## src/rtl/fetch_unit_pkg.sv

```systemverilog
// Shared constants for the 4-bit multiplexed instruction bus: subcycle
// encoding, nibble/PC widths and the I/O opcode group.
package fetch_unit_pkg;

  localparam int NIB_W   = 4;
  localparam int PC_BITS = 12;

  localparam logic [NIB_W-1:0] OPR_IO = 4'hE;

  typedef enum logic [2:0] {
    CYC_A1 = 3'd0,
    CYC_A2 = 3'd1,
    CYC_A3 = 3'd2,
    CYC_M1 = 3'd3,
    CYC_M2 = 3'd4,
    CYC_X1 = 3'd5,
    CYC_X2 = 3'd6,
    CYC_X3 = 3'd7
  } cycle_e;

  // Address nibble driven in A1/A2/A3 (idx 0..2), low nibble first.
  function automatic logic [NIB_W-1:0] pc_nibble(input logic [PC_BITS-1:0] pc,
                                                 input logic [1:0]         idx);
    case (idx)
      2'd0:    return pc[3:0];
      2'd1:    return pc[7:4];
      default: return pc[11:8];
    endcase
  endfunction

endpackage

```

## src/rtl/fetch_pc.sv

```systemverilog
// 12-bit program counter: increments after the M2 capture, and a latched
// jump request replaces it at the end of X3 (last request wins).
module fetch_pc
  import fetch_unit_pkg::*;
#(
  parameter logic [PC_BITS-1:0] RESET_PC = 12'h000
) (
  input  logic               clock,
  input  logic               reset,
  input  logic               halt,
  input  cycle_e             cycle,
  input  logic               pc_load,
  input  logic [PC_BITS-1:0] pc_load_addr,
  output logic [PC_BITS-1:0] pc
);

  logic [PC_BITS-1:0] pc_q, pc_d;
  logic [PC_BITS-1:0] addr_q, addr_d;
  logic               pend_q, pend_d;

  always_ff @(posedge clock or negedge reset) begin
    if (!reset) begin
      pc_q   <= RESET_PC;
      addr_q <= '0;
      pend_q <= 1'b0;
    end else begin
      pc_q   <= pc_d;
      addr_q <= addr_d;
      pend_q <= pend_d;
    end
  end

  always_comb begin
    pc_d   = pc_q;
    addr_d = addr_q;
    pend_d = pend_q;
    if (!halt) begin
      if (pc_load) begin
        pend_d = 1'b1;
        addr_d = pc_load_addr;
      end
      if (cycle == CYC_M2) begin
        pc_d = pc_q + 12'd1;
      end
      // Checked after the increment so a load always wins; pend_d already
      // includes a request arriving in X3 itself.
      if (cycle == CYC_X3 && pend_d) begin
        pc_d   = addr_d;
        pend_d = 1'b0;
      end
    end
  end

  assign pc = pc_q;

endmodule

```

## src/rtl/fetch_unit.sv

```systemverilog
// Bus master for the multiplexed instruction bus: sequences A1..X3, drives the
// PC nibbles, captures OPR/OPA and samples the bus in X2 for the execution stage.
module fetch_unit
  import fetch_unit_pkg::*;
#(
  parameter logic [PC_BITS-1:0] RESET_PC = 12'h000
) (
  input  logic               clock,
  input  logic               reset,
  input  logic               halt,
  input  logic [NIB_W-1:0]   data_i,
  output logic [NIB_W-1:0]   data_o,
  output logic               data_en,
  output logic               sync,
  output logic               cmd,
  input  logic               pc_load,
  input  logic [PC_BITS-1:0] pc_load_addr,
  output logic [7:0]         inst_o,
  output logic               inst_valid,
  output logic [2:0]         cycle_o,
  output logic [PC_BITS-1:0] pc_o,
  input  logic               exec_drive,
  input  logic [NIB_W-1:0]   exec_data,
  input  logic               exec_cmd,
  output logic [NIB_W-1:0]   x2_data_o,
  output logic               x2_valid
);

  // Strobes: inst_valid and x2_valid are single-cycle, no back-pressure; the
  // consumer must take inst_o / x2_data_o while the strobe is high (the data
  // registers hold afterwards). Both are masked while halt is high.

  cycle_e             cycle_q, cycle_d;
  logic [PC_BITS-1:0] pc;
  logic [NIB_W-1:0]   opr_q;
  logic [7:0]         inst_q;
  logic               inst_valid_q;
  logic [NIB_W-1:0]   x2_q;
  logic               x2_valid_q;
  logic               sync_q;

  always_ff @(posedge clock or negedge reset) begin
    if (!reset) cycle_q <= CYC_A1;
    else        cycle_q <= cycle_d;
  end

  always_comb begin
    cycle_d = cycle_q;
    if (!halt) cycle_d = cycle_e'(cycle_q + 3'd1);
  end

  fetch_pc #(
    .RESET_PC(RESET_PC)
  ) u_pc (
    .clock       (clock),
    .reset       (reset),
    .halt        (halt),
    .cycle       (cycle_q),
    .pc_load     (pc_load),
    .pc_load_addr(pc_load_addr),
    .pc          (pc)
  );

  always_ff @(posedge clock or negedge reset) begin
    if (!reset) begin
      opr_q        <= '0;
      inst_q       <= '0;
      inst_valid_q <= 1'b0;
      x2_q         <= '0;
      x2_valid_q   <= 1'b0;
      sync_q       <= 1'b0;
    end else if (!halt) begin
      inst_valid_q <= (cycle_q == CYC_M2);
      sync_q       <= (cycle_q == CYC_X2);
      x2_valid_q   <= 1'b0;
      case (cycle_q)
        CYC_M1: opr_q  <= data_i;
        CYC_M2: inst_q <= {opr_q, data_i};
        CYC_X2: begin
          if (!exec_drive) begin
            x2_q       <= data_i;
            x2_valid_q <= 1'b1;
          end
        end
        default: ;
      endcase
    end
  end

  always_comb begin
    data_o  = '0;
    data_en = 1'b0;
    cmd     = 1'b1;
    case (cycle_q)
      CYC_A1: begin
        data_en = 1'b1;
        data_o  = pc_nibble(pc, 2'd0);
      end
      CYC_A2: begin
        data_en = 1'b1;
        data_o  = pc_nibble(pc, 2'd1);
      end
      CYC_A3: begin
        data_en = 1'b1;
        data_o  = pc_nibble(pc, 2'd2);
        cmd     = 1'b0;
      end
      // I/O-group instructions select the chip so it can latch OPA.
      CYC_M2: cmd = (opr_q == OPR_IO) ? 1'b0 : 1'b1;
      CYC_X2: begin
        data_en = exec_drive;
        data_o  = exec_data;
        cmd     = ~exec_cmd;
      end
      CYC_X3: begin
        data_en = exec_drive;
        data_o  = exec_data;
      end
      default: ;
    endcase
  end

  assign sync       = sync_q;
  assign inst_o     = inst_q;
  assign inst_valid = inst_valid_q & ~halt;
  assign x2_data_o  = x2_q;
  assign x2_valid   = x2_valid_q & ~halt;
  assign cycle_o    = cycle_q;
  assign pc_o       = pc;

endmodule

```

## config.mk

```make
export PLATFORM = ihp-sg13g2
export DESIGN_NAME = fetch_unit
export DESIGN_NICKNAME = d
export VERILOG_FILES = /design/src/rtl/fetch_unit_pkg.sv /design/src/rtl/fetch_pc.sv /design/src/rtl/fetch_unit.sv
export SDC_FILE = /design/constraint.sdc
export NUM_CORES = 1
export LEC_CHECK = 0
export BUFFER_PORTS_ARGS = -buffer_cell sg13g2_buf_2
export CAP_MARGIN = 20
export CORE_ASPECT_RATIO = 0.75
export CORE_MARGIN = 25
export CORE_UTILIZATION = 25
export CTS_CLUSTER_SIZE = 4
export DETAILED_ROUTE_END_ITERATION = 12
export GPL_TIMING_DRIVEN = 0
export PLACE_DENSITY = 0.44
export SYNTH_ARGS = -nofsm -noshare
export SYNTH_HDL_FRONTEND = slang
export SYNTH_SLANG_ARGS = --single-unit
```

## constraint.sdc

```tcl
create_clock -name clock -period 1.4 [get_ports clock]
set_clock_uncertainty 0.15 [all_clocks]
set_input_delay 0 -clock clock [delete_from_list [all_inputs] [get_ports clock]]
set_output_delay 0 -clock clock [all_outputs]
set_load 0.02 [all_outputs]
```

==> results.cfg, run 1 <==
[outcome]
status = complete, no violations

[cts]
clk_pin_slew_ns = 0.03
clk_path_buf_depth = 2
htree_levels = 3
cts_tree = built
cts_root_buffer = buf_8
clkLatencyLatePin_ns = 0.18
cts_buffers = 9
cts_sinks = 47

[synthesis]
syn_nets = 262
syn-cell-area_sq_um = 4440
avgSynthCellArea_sq_um = 18.8
ys_ff_latch = 47
synth_cells = 236
ys_seq_area_share_pct = 51.9
ys_types = 27
synth_warnings = 1

[die]
die_area_sq_um = 33700
rows = 30
core_sq_um = 17400
die_w_um = 204
die_h_um = 165
io_pins = 62
tap_cells = 0
start_util_pct = 25.6

[finish]
final_area_sq_um = 5830
diodes = 0
syn_to_final_growth_pct = 31.2
mostFrequentLayoutCell = buf_2
seqCellArea_sq_um = 2310
final_cell_mix = buf_2 (67), dfrbpq_1 (45), mux2_1 (39), buf_1 (27), o21ai_1 (27)
multi_input_area_sq_um = 1920
layout-drive-gt1-share_pct = 28.2
fillers = 1156
finalNetCount = 382

[route]
routed_wl_mm = 11.7
via_per_inst = 6.04
postRouteAntennaNets = 0
num_vias = 2144
routedLengthmetal2_mm = 5.99
dr_wl_metal3_mm = 5.65
post_drt_wl_per_cell_um = 33.1
dr_wl_metal4_um = 102
first_iter_violations = 78
drt-pass1-iter-count = 4
drc = 0

[setup_path]
worstReg2RegStart = cycle_o[1]
crit_end = u_pc.pc[1]
critPathLaunch = cycle_o[1]
r2r_slack_ns = 0.07
critPathKind = flip-flop to flip-flop
r2r_cells = 8
critPathMaxFanout = 8
worstPathArrival_ns = 1.22
timing.rr.end = u_pc.pc[1]
start_kind = flip-flop
end_kind = flip-flop
required_ns = 1.29

[power]
powerDensity_nw_per_um2 = 984
swShare_pct = 30.9
cellLeakagePower_nw = 754
pwr-share-clk_pct = 14.3
switching_power_w = 0.00177
p_int_w = 0.00396
peakVddDrop_mv = 9.18
combPwrFrac_pct = 37.1
seqPwrFrac_pct = 48.6

[grt]
grt_max_degree = 9
grt_pass1_wl_mm = 17.0
antenna_found_initial = 0
grt_pass1_vias = 2343
grt_usage_pct = 4.66
grt-ovfl-total = 0

[sta]
drv_fanout = 0
worstMarginPinSlew_ns = 0.250
setup_tns_ns = 0
min_period_ns = 1.33
setup_slack_ns = 0.0667
setup_violations = 0
final_max_slew_viol_count = 0
fmax_ghz = 0.750
rsz0062_at_grt = no
finalCritPeriodShare_pct = 95.2
hold_viol_final = 0
maxSlewHeadroom_pct = 90.0

[placement]
dpl.hpwl_mm = 9.23
portBuffers = 59
place_area_sq_um = 5130
place_congestion = 0.500
pre_cts_slack_ns = -0.255

[min_path]
hp-start = pc_load
hp-class = input port to flip-flop
holdPathStages = 6

[run]
maxCapViolations = 0
## metal layers
metal	up-vias	GRT usage [%]	share of wire, %
Metal1	1116	-	-
Metal2	995	10.9	51
Metal3	33	8.07	48
Metal4	0	0	0.87
Metal5	-	0	0
## area by class of cell
type	instances	area share (%)
plain buffers	16	3.05
clock buffers	9	3.64
clock inverters	1	0.0934
inverters	9	0.872
multi-input cells	164	32.9
flip-flops and latches	47	39.6
repair buffers	109	19.8
## sequential cells by signal (all words and copies together) (netlist names)
| name | flops |
|---|---|
| x2_data_o | 4 |
| u_pc.pc | 12 |
| x2_valid_q | 1 |
| u_pc.addr_q | 12 |
| inst_o | 8 |
| u_pc.pend_q | 1 |
| inst_valid_q | 1 |
| sync | 1 |
| cycle_o | 3 |
| opr_q | 4 |
## per-stage QoR
| stage | cells | utilization, % | hold WS, ns | power [W] |
|---|---|---|---|---|
| 4_1_cts | 346 | 33.0 | 0.0505 | 0.00571 |
| 2_1_floorplan | 236 | - | -0.0530 | 0.00394 |
| 6_report | 355 | 33.6 | 0.0548 | 0.00573 |
| 3_5_place_dp | 316 | 29.5 | 0.0504 | 0.00479 |
| 5_1_grt | 355 | 33.6 | 0.0592 | 0.00607 |
| 3_3_place_gp | 295 | 28.7 | 0.0486 | 0.00472 |
## worst max-delay path, stage by stage, from the launching register on
cell and delay (ns):
dfrbpq_2 0.20, buf_8 0.08, buf_4 0.11, nand2_2 0.07, nor3_2 0.12, buf_1 0.10, buf_1 0.09, nand2b_1 0.11
a221oi_1 0.17
## power groups by stage
stage          Sequential, W  Clock (W)  Combinational [W]
6_report             0.00279   0.000818            0.00213
3_5_place_dp         0.00280          0            0.00199
4_1_cts              0.00279   0.000832            0.00209
5_1_grt              0.00285   0.000892            0.00233
3_3_place_gp         0.00279          0            0.00193
2_1_floorplan        0.00291          0            0.00103
## logic make-up (layout without fill, tap and decap cells)
| logic type | after synthesis | after routing | share of synthesized area [%] |
|---|---|---|---|
| AND/OR/NAND/NOR | 63 | 63 | 13.2 |
| AO/OA/AOI/OAI | 60 | 60 | 13.2 |
| flip-flops | 47 | 47 | 51.9 |
| multiplexers | 39 | 39 | 15.9 |
| buffers and inverters | 25 | 144 | 5.11 |
| XOR/XNOR | 2 | 2 | 0.654 |
## Yosys cell counts, drive strengths merged
library cell	n	area, sq um
dfrbpq	47	2300
mux2	39	708
o21ai	27	245
a21oi	16	145
buf	16	178
nand2	13	94.3
a22oi	11	119
nand3	11	99.8
nor2	10	76.2
inv	9	49.0
nand2b	9	81.6
nor2b	8	72.6
a21o	5	63.5
nor3	3	49.0
and3	2	25.4
nand4	2	21.8
nor4	2	32.7
xnor2	2	29.0
a221oi	1	14.5
and2	1	9.07
and4	1	14.5
or2	1	9.07
## worst min path at each step
stage,end,slack (ns)
final,u_pc.pc[11],0.05
after CTS,u_pc.pc[11],0.05
after floorplan,cycle_o[0],-0.05
after detailed placement,u_pc.addr_q[5],0.05
after global routing,u_pc.addr_q[0],0.06
after global placement,u_pc.addr_q[1],0.05
## timing repair
item                                   4_1_cts  5_1_grt
setup endpoints to repair                   23       15
cloned                                       0        0
gates resized for setup                     16        7
hold buffers                                18        0
pin swaps                                    3        8
endpoints found under the hold margin       28        0
setup buffers                                2        9
Note: power is estimated with default switching activity, not from simulation.
==> run 2, diff against run 1 <==
--- a/config.mk
+++ b/config.mk
@@ -7,13 +7,14 @@
 export LEC_CHECK = 0
 export BUFFER_PORTS_ARGS = -buffer_cell sg13g2_buf_2
 export CAP_MARGIN = 20
-export CORE_ASPECT_RATIO = 0.75
+export CORE_ASPECT_RATIO = 0.9
 export CORE_MARGIN = 25
 export CORE_UTILIZATION = 25
 export CTS_CLUSTER_SIZE = 4
 export DETAILED_ROUTE_END_ITERATION = 12
 export GPL_TIMING_DRIVEN = 0
 export PLACE_DENSITY = 0.44
+export RECOVER_POWER = 100
 export SYNTH_ARGS = -nofsm -noshare
 export SYNTH_HDL_FRONTEND = slang
 export SYNTH_SLANG_ARGS = --single-unit
==> run 2 against run 1 <==
  * Cell count fell by 1.7%
  * Utilization down 1.2 points
  * Worst setup slack improved by 0.032 ns
  * Count of clock-buffer cells in the layout unchanged
  * Combinational power is 8% lower
==> results.cfg, run 2 (synthesis results as in run 1) <==
[outcome]
status = complete, no violations

[setup_path]
crit_slowest_cell = dfrbpq_1
worstPathArrival_ns = 1.19
start_kind = flip-flop
required_ns = 1.28
critical-path-top-delay-family = buffers and inverters
critPathKind = flip-flop to flip-flop
end_kind = flip-flop
critPathMaxFanout = 8
cp.buffers_inverters = 4
cp_common_cell = buf_4
cp_slowest_stage_delay_ns = 0.20
cp_cell_sequence = buf_8 > buf_4 > nor2_2 > nor2b_1 > buf_2 > buf_4 > a21oi_1 > a221oi_1

[cts]
cts_buffers = 9
clkLatencyLatePin_ns = 0.17
clk_pin_slew_ns = 0.03
cts_root_buffer = buf_8
cts_tree = built
cts_sinks = 47
htree_levels = 3
clk_path_buf_depth = 2

[sta]
rsz0062_at_grt = no
final_max_slew_viol_count = 0
hold_viol_final = 0
drv_fanout = 0
maxSlewHeadroom_pct = 85.0
setup_tns_ns = 0
min_period_ns = 1.30
worstMarginPinSlew_ns = 0.376
setup_violations = 0
fmax_ghz = 0.769
finalCritPeriodShare_pct = 92.9
whs_ns = 0.00537

[route]
post_drt_wl_per_cell_um = 32.3
via_per_inst = 6.03
routed_wl_mm = 11.3
postRouteAntennaNets = 0
drt-pass1-iter-count = 4
num_vias = 2106
drc = 0
first_iter_violations = 62

[power]
peakVddDrop_mv = 8.18
powerDensity_nw_per_um2 = 984
cellLeakagePower_nw = 762

[grt]
grt_pass1_vias = 2265
grt_max_degree = 9
grt-ovfl-total = 0
grt_pass1_wl_mm = 16.4
grt_usage_pct = 4.49
antenna_found_initial = 0

[placement]
dpl.hpwl_mm = 8.87
place_congestion = 0.501
portBuffers = 59

[min_path]
hp-class = input port to flip-flop

[die]
tap_cells = 0
core_sq_um = 17400
io_pins = 62
die_area_sq_um = 33600
start_util_pct = 25.5
die_h_um = 176
die_w_um = 190
rows = 33

[finish]
fillers = 1182
layout-drive-gt1-share_pct = 17.2
diodes = 0
mostFrequentLayoutCell = buf_1
syn_to_final_growth_pct = 26.9
finalNetCount = 376
final_cell_mix = buf_1 (59), dfrbpq_1 (47), mux2_1 (39), buf_2 (35), o21ai_1 (27)

[run]
maxCapViolations = 0
-- run 2: changes by cell type in the layout (fill, tap and decap cells not counted), moves of 2 or more --
cell | before | now
buf_1 | 27 | 59
dfrbpq_1 | 45 | 47
buf_2 | 67 | 35
buf_8 | 14 | 12
dlygate4sd3_1 | 18 | 16
dfrbpq_2 | 2 | 0
buf_4 | 8 | 6
-- run 2: layer usage --
metal   share of wire [%]  wire (um)  vias to the layer above  global-route usage, %
Metal5                  0          0                        -                      0
Metal4               0.21         24                        0                      0
Metal1                  -          -                     1105                      -
Metal3                 48       5390                       10                   7.66
Metal2                 52       5860                      991                   10.6
-- run 2: final timing paths --
kind | startpoint | to | slack [ns] | cells past startpoint
min reg2reg | inst_o[5] | inst_o[5] | 0.16 | 1
min in group asynchronous | reset | u_pc.pc[7] | 0.06 | 2
max reg2reg | cycle_o[1] | u_pc.pc[1] | 0.1 | 8
max | cycle_o[1] | u_pc.pc[1] | 0.1 | 8
max in group asynchronous | reset | u_pc.addr_q[0] | 0.46 | 4
min | pc_load_addr[6] | u_pc.addr_q[6] | 0.005 | 3
-- run 2: worst min-delay path: cells and delay by family --
family | cells | cell delay [ns]
mux | 2 | 0.21
buf+inv | 1 | 0.05
-- run 2: final cells by class --
cell class	instances	area, sq um	share of cell area (%)
Sequential cell	47	2300	40.9
Multi-Input combinational cell	164	1900	33.7
Timing Repair Buffer	103	998	17.7
Clock buffer	9	212	3.77
Buffer	16	167	2.96
Inverter	9	52.6	0.934
Clock inverter	1	5.44	0.0966
-- run 2: timing repair --
| item | 4_1_cts | 5_1_grt |
|---|---|---|
| endpoints found under the setup margin | 20 | 14 |
| hold buffers | 16 | 0 |
| hold endpoints to repair | 27 | 0 |
| setup buffers | 1 | 6 |
| pin swaps | 1 | 3 |
| resized for setup | 5 | 12 |
-- run 2: report_power, final --
part,total [W],switching [W],internal (W)
sequential,0.00276,0.000276,0.00249
clock,0.000823,0.000347,0.000475
combinational,0.00196,0.00110,0.000861
total,0.00555,0.00172,0.00382
-- run 2: stage by stage --
stage	util (%)	total power (W)	std cells	area, sq um	worst slack (ns)
after floorplan	-	0.00394	236	4440	0.190
after global placement	28.6	0.00471	295	4980	0.0836
after detailed placement	29.4	0.00477	316	5130	-0.166
after CTS	32.4	0.00565	343	5640	0.00581
after global routing	32.3	0.00588	349	5640	0.00987
final	32.3	0.00555	349	5640	0.0991
==> run 3, diff against run 2 <==
--- a/config.mk
+++ b/config.mk
@@ -5,16 +5,17 @@
 export SDC_FILE = /design/constraint.sdc
 export NUM_CORES = 1
 export LEC_CHECK = 0
-export BUFFER_PORTS_ARGS = -buffer_cell sg13g2_buf_2
+export BUFFER_PORTS_ARGS = -buffer_cell sg13g2_buf_1
 export CAP_MARGIN = 20
 export CORE_ASPECT_RATIO = 0.9
 export CORE_MARGIN = 25
-export CORE_UTILIZATION = 25
+export CORE_UTILIZATION = 54
 export CTS_CLUSTER_SIZE = 4
 export DETAILED_ROUTE_END_ITERATION = 12
 export GPL_TIMING_DRIVEN = 0
-export PLACE_DENSITY = 0.44
+export PLACE_DENSITY = 0.82
 export RECOVER_POWER = 100
+export SLEW_MARGIN = 20
 export SYNTH_ARGS = -nofsm -noshare
 export SYNTH_HDL_FRONTEND = slang
 export SYNTH_SLANG_ARGS = --single-unit
==> run 3 against run 2 <==
  * Sequential share of layout area shrank 0.11 points
  * Hold slack gained 0.11 ns
  * Design area grew 0.52%
  * Maximum frequency shrank 2.4%
  * Worst setup slack lost 0.032 ns
  * Sequential cell count is the same
  * Utilization grew 39 points
  * Critical path type is now input port to flip-flop
  * Highest routed layer is now Metal5
==> results.cfg, run 3 (synthesis results as in run 1) <==
[setup_path]
r2r_slack_ns = 0.08
critical-path-top-delay-family = buffers and inverters
cp_common_cell = buf_1
critPathKind = input port to flip-flop
worstPathArrival_ns = 1.28
end_kind = flip-flop
required_ns = 1.35
crit_slowest_cell = dlygate4sd3_1
cp_cell_sequence = dlygate4sd3_1 > buf_4 > buf_1 > buf_1 > mux2_1 > o21ai_1 > a22oi_1
critPathMaxFanout = 8
cp.buffers_inverters = 4
cp_slowest_stage_delay_ns = 0.35
start_kind = input port

[cts]
clk_pin_slew_ns = 0.04
htree_levels = 3
cts_buffers = 9
cts_root_buffer = buf_4
clk_path_buf_depth = 2
clkLatencyLatePin_ns = 0.23
cts_sinks = 47
cts_tree = built

[grt]
metal2_usage_pct = 18.9
grt_usage_pct = 7.02
gr-usage-metal3_pct = 10.3
antenna_found_initial = 0
gr-usage-metal4_pct = 0.168
grt_pass1_vias = 2232
grt_pass1_wl_mm = 15.3
grt-ovfl-total = 0
grt_max_degree = 9
grt.busiest_layer = Metal2

[outcome]
status = complete, no violations

[die]
rows = 22
start_util_pct = 56.2
die_area_sq_um = 19800
io_pins = 62
core_sq_um = 7900
tap_cells = 0
die_w_um = 146
die_h_um = 136

[sta]
final_max_slew_viol_count = 0
min_period_ns = 1.33
hold_viol_final = 0
setup_violations = 0
maxSlewHeadroom_pct = 87.2
drv_fanout = 0
fmax_ghz = 0.750
worstMarginPinSlew_ns = 0.320
finalCritPeriodShare_pct = 95.2

[power]
swShare_pct = 31.8
seqPwrFrac_pct = 52.1
switching_power_w = 0.00169
peakVddDrop_mv = 10.5
p_int_w = 0.00363
pwr-share-clk_pct = 9.6
cellLeakagePower_nw = 182
powerDensity_nw_per_um2 = 939
combPwrFrac_pct = 38.3
fin_total_pwr_w = 0.00532

[finish]
final_area_sq_um = 5660
diodes = 0
final_cell_mix = buf_1 (87), dfrbpq_1 (44), mux2_1 (39), o21ai_1 (27), dlygate4sd3_1 (20)
mostFrequentLayoutCell = buf_1
finalNetCount = 385
layout-drive-gt1-share_pct = 12.3
syn_to_final_growth_pct = 27.6

[route]
via_per_inst = 6.22
routed_wl_mm = 10.4
postRouteAntennaNets = 0
post_drt_wl_per_cell_um = 29.2
num_vias = 2228
drc = 0
first_iter_violations = 267
drt-pass1-iter-count = 4

[placement]
dpl.hpwl_mm = 8.16
place_congestion = 0.509
place_area_sq_um = 5020
portBuffers = 59

[min_path]
hp-class = input port to output pin

[run]
maxCapViolations = 0
-- run 3: cell types whose count changed in the layout (fill, tap and decap cells not counted), moves of 3 or more --
cell	delta
dlygate4sd3_1	+4
buf_2	-26
buf_1	+28
dfrbpq_1	-3
buf_4	+12
buf_8	-9
dfrbpq_2	+3
-- run 3: power groups by stage --
stage               Sequential (W)  Combinational (W)  Clock, W
floorplan                  0.00291            0.00103         0
global placement           0.00275            0.00175         0
detailed placement         0.00278            0.00185         0
CTS                        0.00276            0.00193  0.000526
global route               0.00282            0.00221  0.000570
finish                     0.00277            0.00204  0.000511
-- run 3: worst paths after layout --
check / startpoint / end / cells past startpoint
worst max-delay path: pc_load / u_pc.pc[9] / 7
worst min-delay path: exec_data[1] / data_o[1] / 4
worst max register to register: cycle_o[1] / u_pc.pc[8] / 9
worst min register to register: inst_valid_q / inst_valid_q / 1
max in group asynchronous: reset / u_pc.addr_q[0] / 4
min in group asynchronous: reset / opr_q[1] / 3
-- run 3: final cells by class --
cell class,count,area [sq um]
fillers,358,2240
repair buffers,112,1070
flip-flops and latches,47,2310
inverters,9,50.8
clock buffers,9,131
plain buffers,16,176
clock inverters,1,5.44
multi-input cells,164,1930
-- run 3: layer usage --
metal | wire length, um | vias to the layer above
Metal1 | - | 1120
Metal2 | 5520 | 1000
Metal3 | 4330 | 106
Metal4 | 583 | 2
Metal5 | 16 | -
-- run 3: worst register-to-register path: cells and delay by family, from the launching register on --
family                 cells  stage delay (ns)
AO/OA/AOI/OAI              2             0.18
buffers and inverters      4             0.41
AND/OR/NAND/NOR            3             0.27
flip-flops                 1             0.21
-- run 3: per-stage QoR --
stage | TNS, ns | hold slack (ns) | std cells | setup slack (ns) | util, %
finish | 0 | 0.112 | 358 | 0.0674 | 71.7
global route | -0.0418 | 0.133 | 358 | -0.0244 | 71.7
CTS | 0 | 0.113 | 346 | 0.00204 | 69.8
detailed placement | -1.77 | 0.0596 | 316 | -0.209 | 63.5
global placement | -3.54 | 0.0490 | 295 | -0.0859 | 61.6
floorplan | 0 | -0.0530 | 236 | 0.190 | -
-- run 3: what timing repair did --
item	4_1_cts	5_1_grt
hold endpoints to repair	41	0
hold buffers	20	0
endpoints found under the setup margin	20	23
pin swaps	1	6
gates resized for setup	14	14
setup buffers	0	12
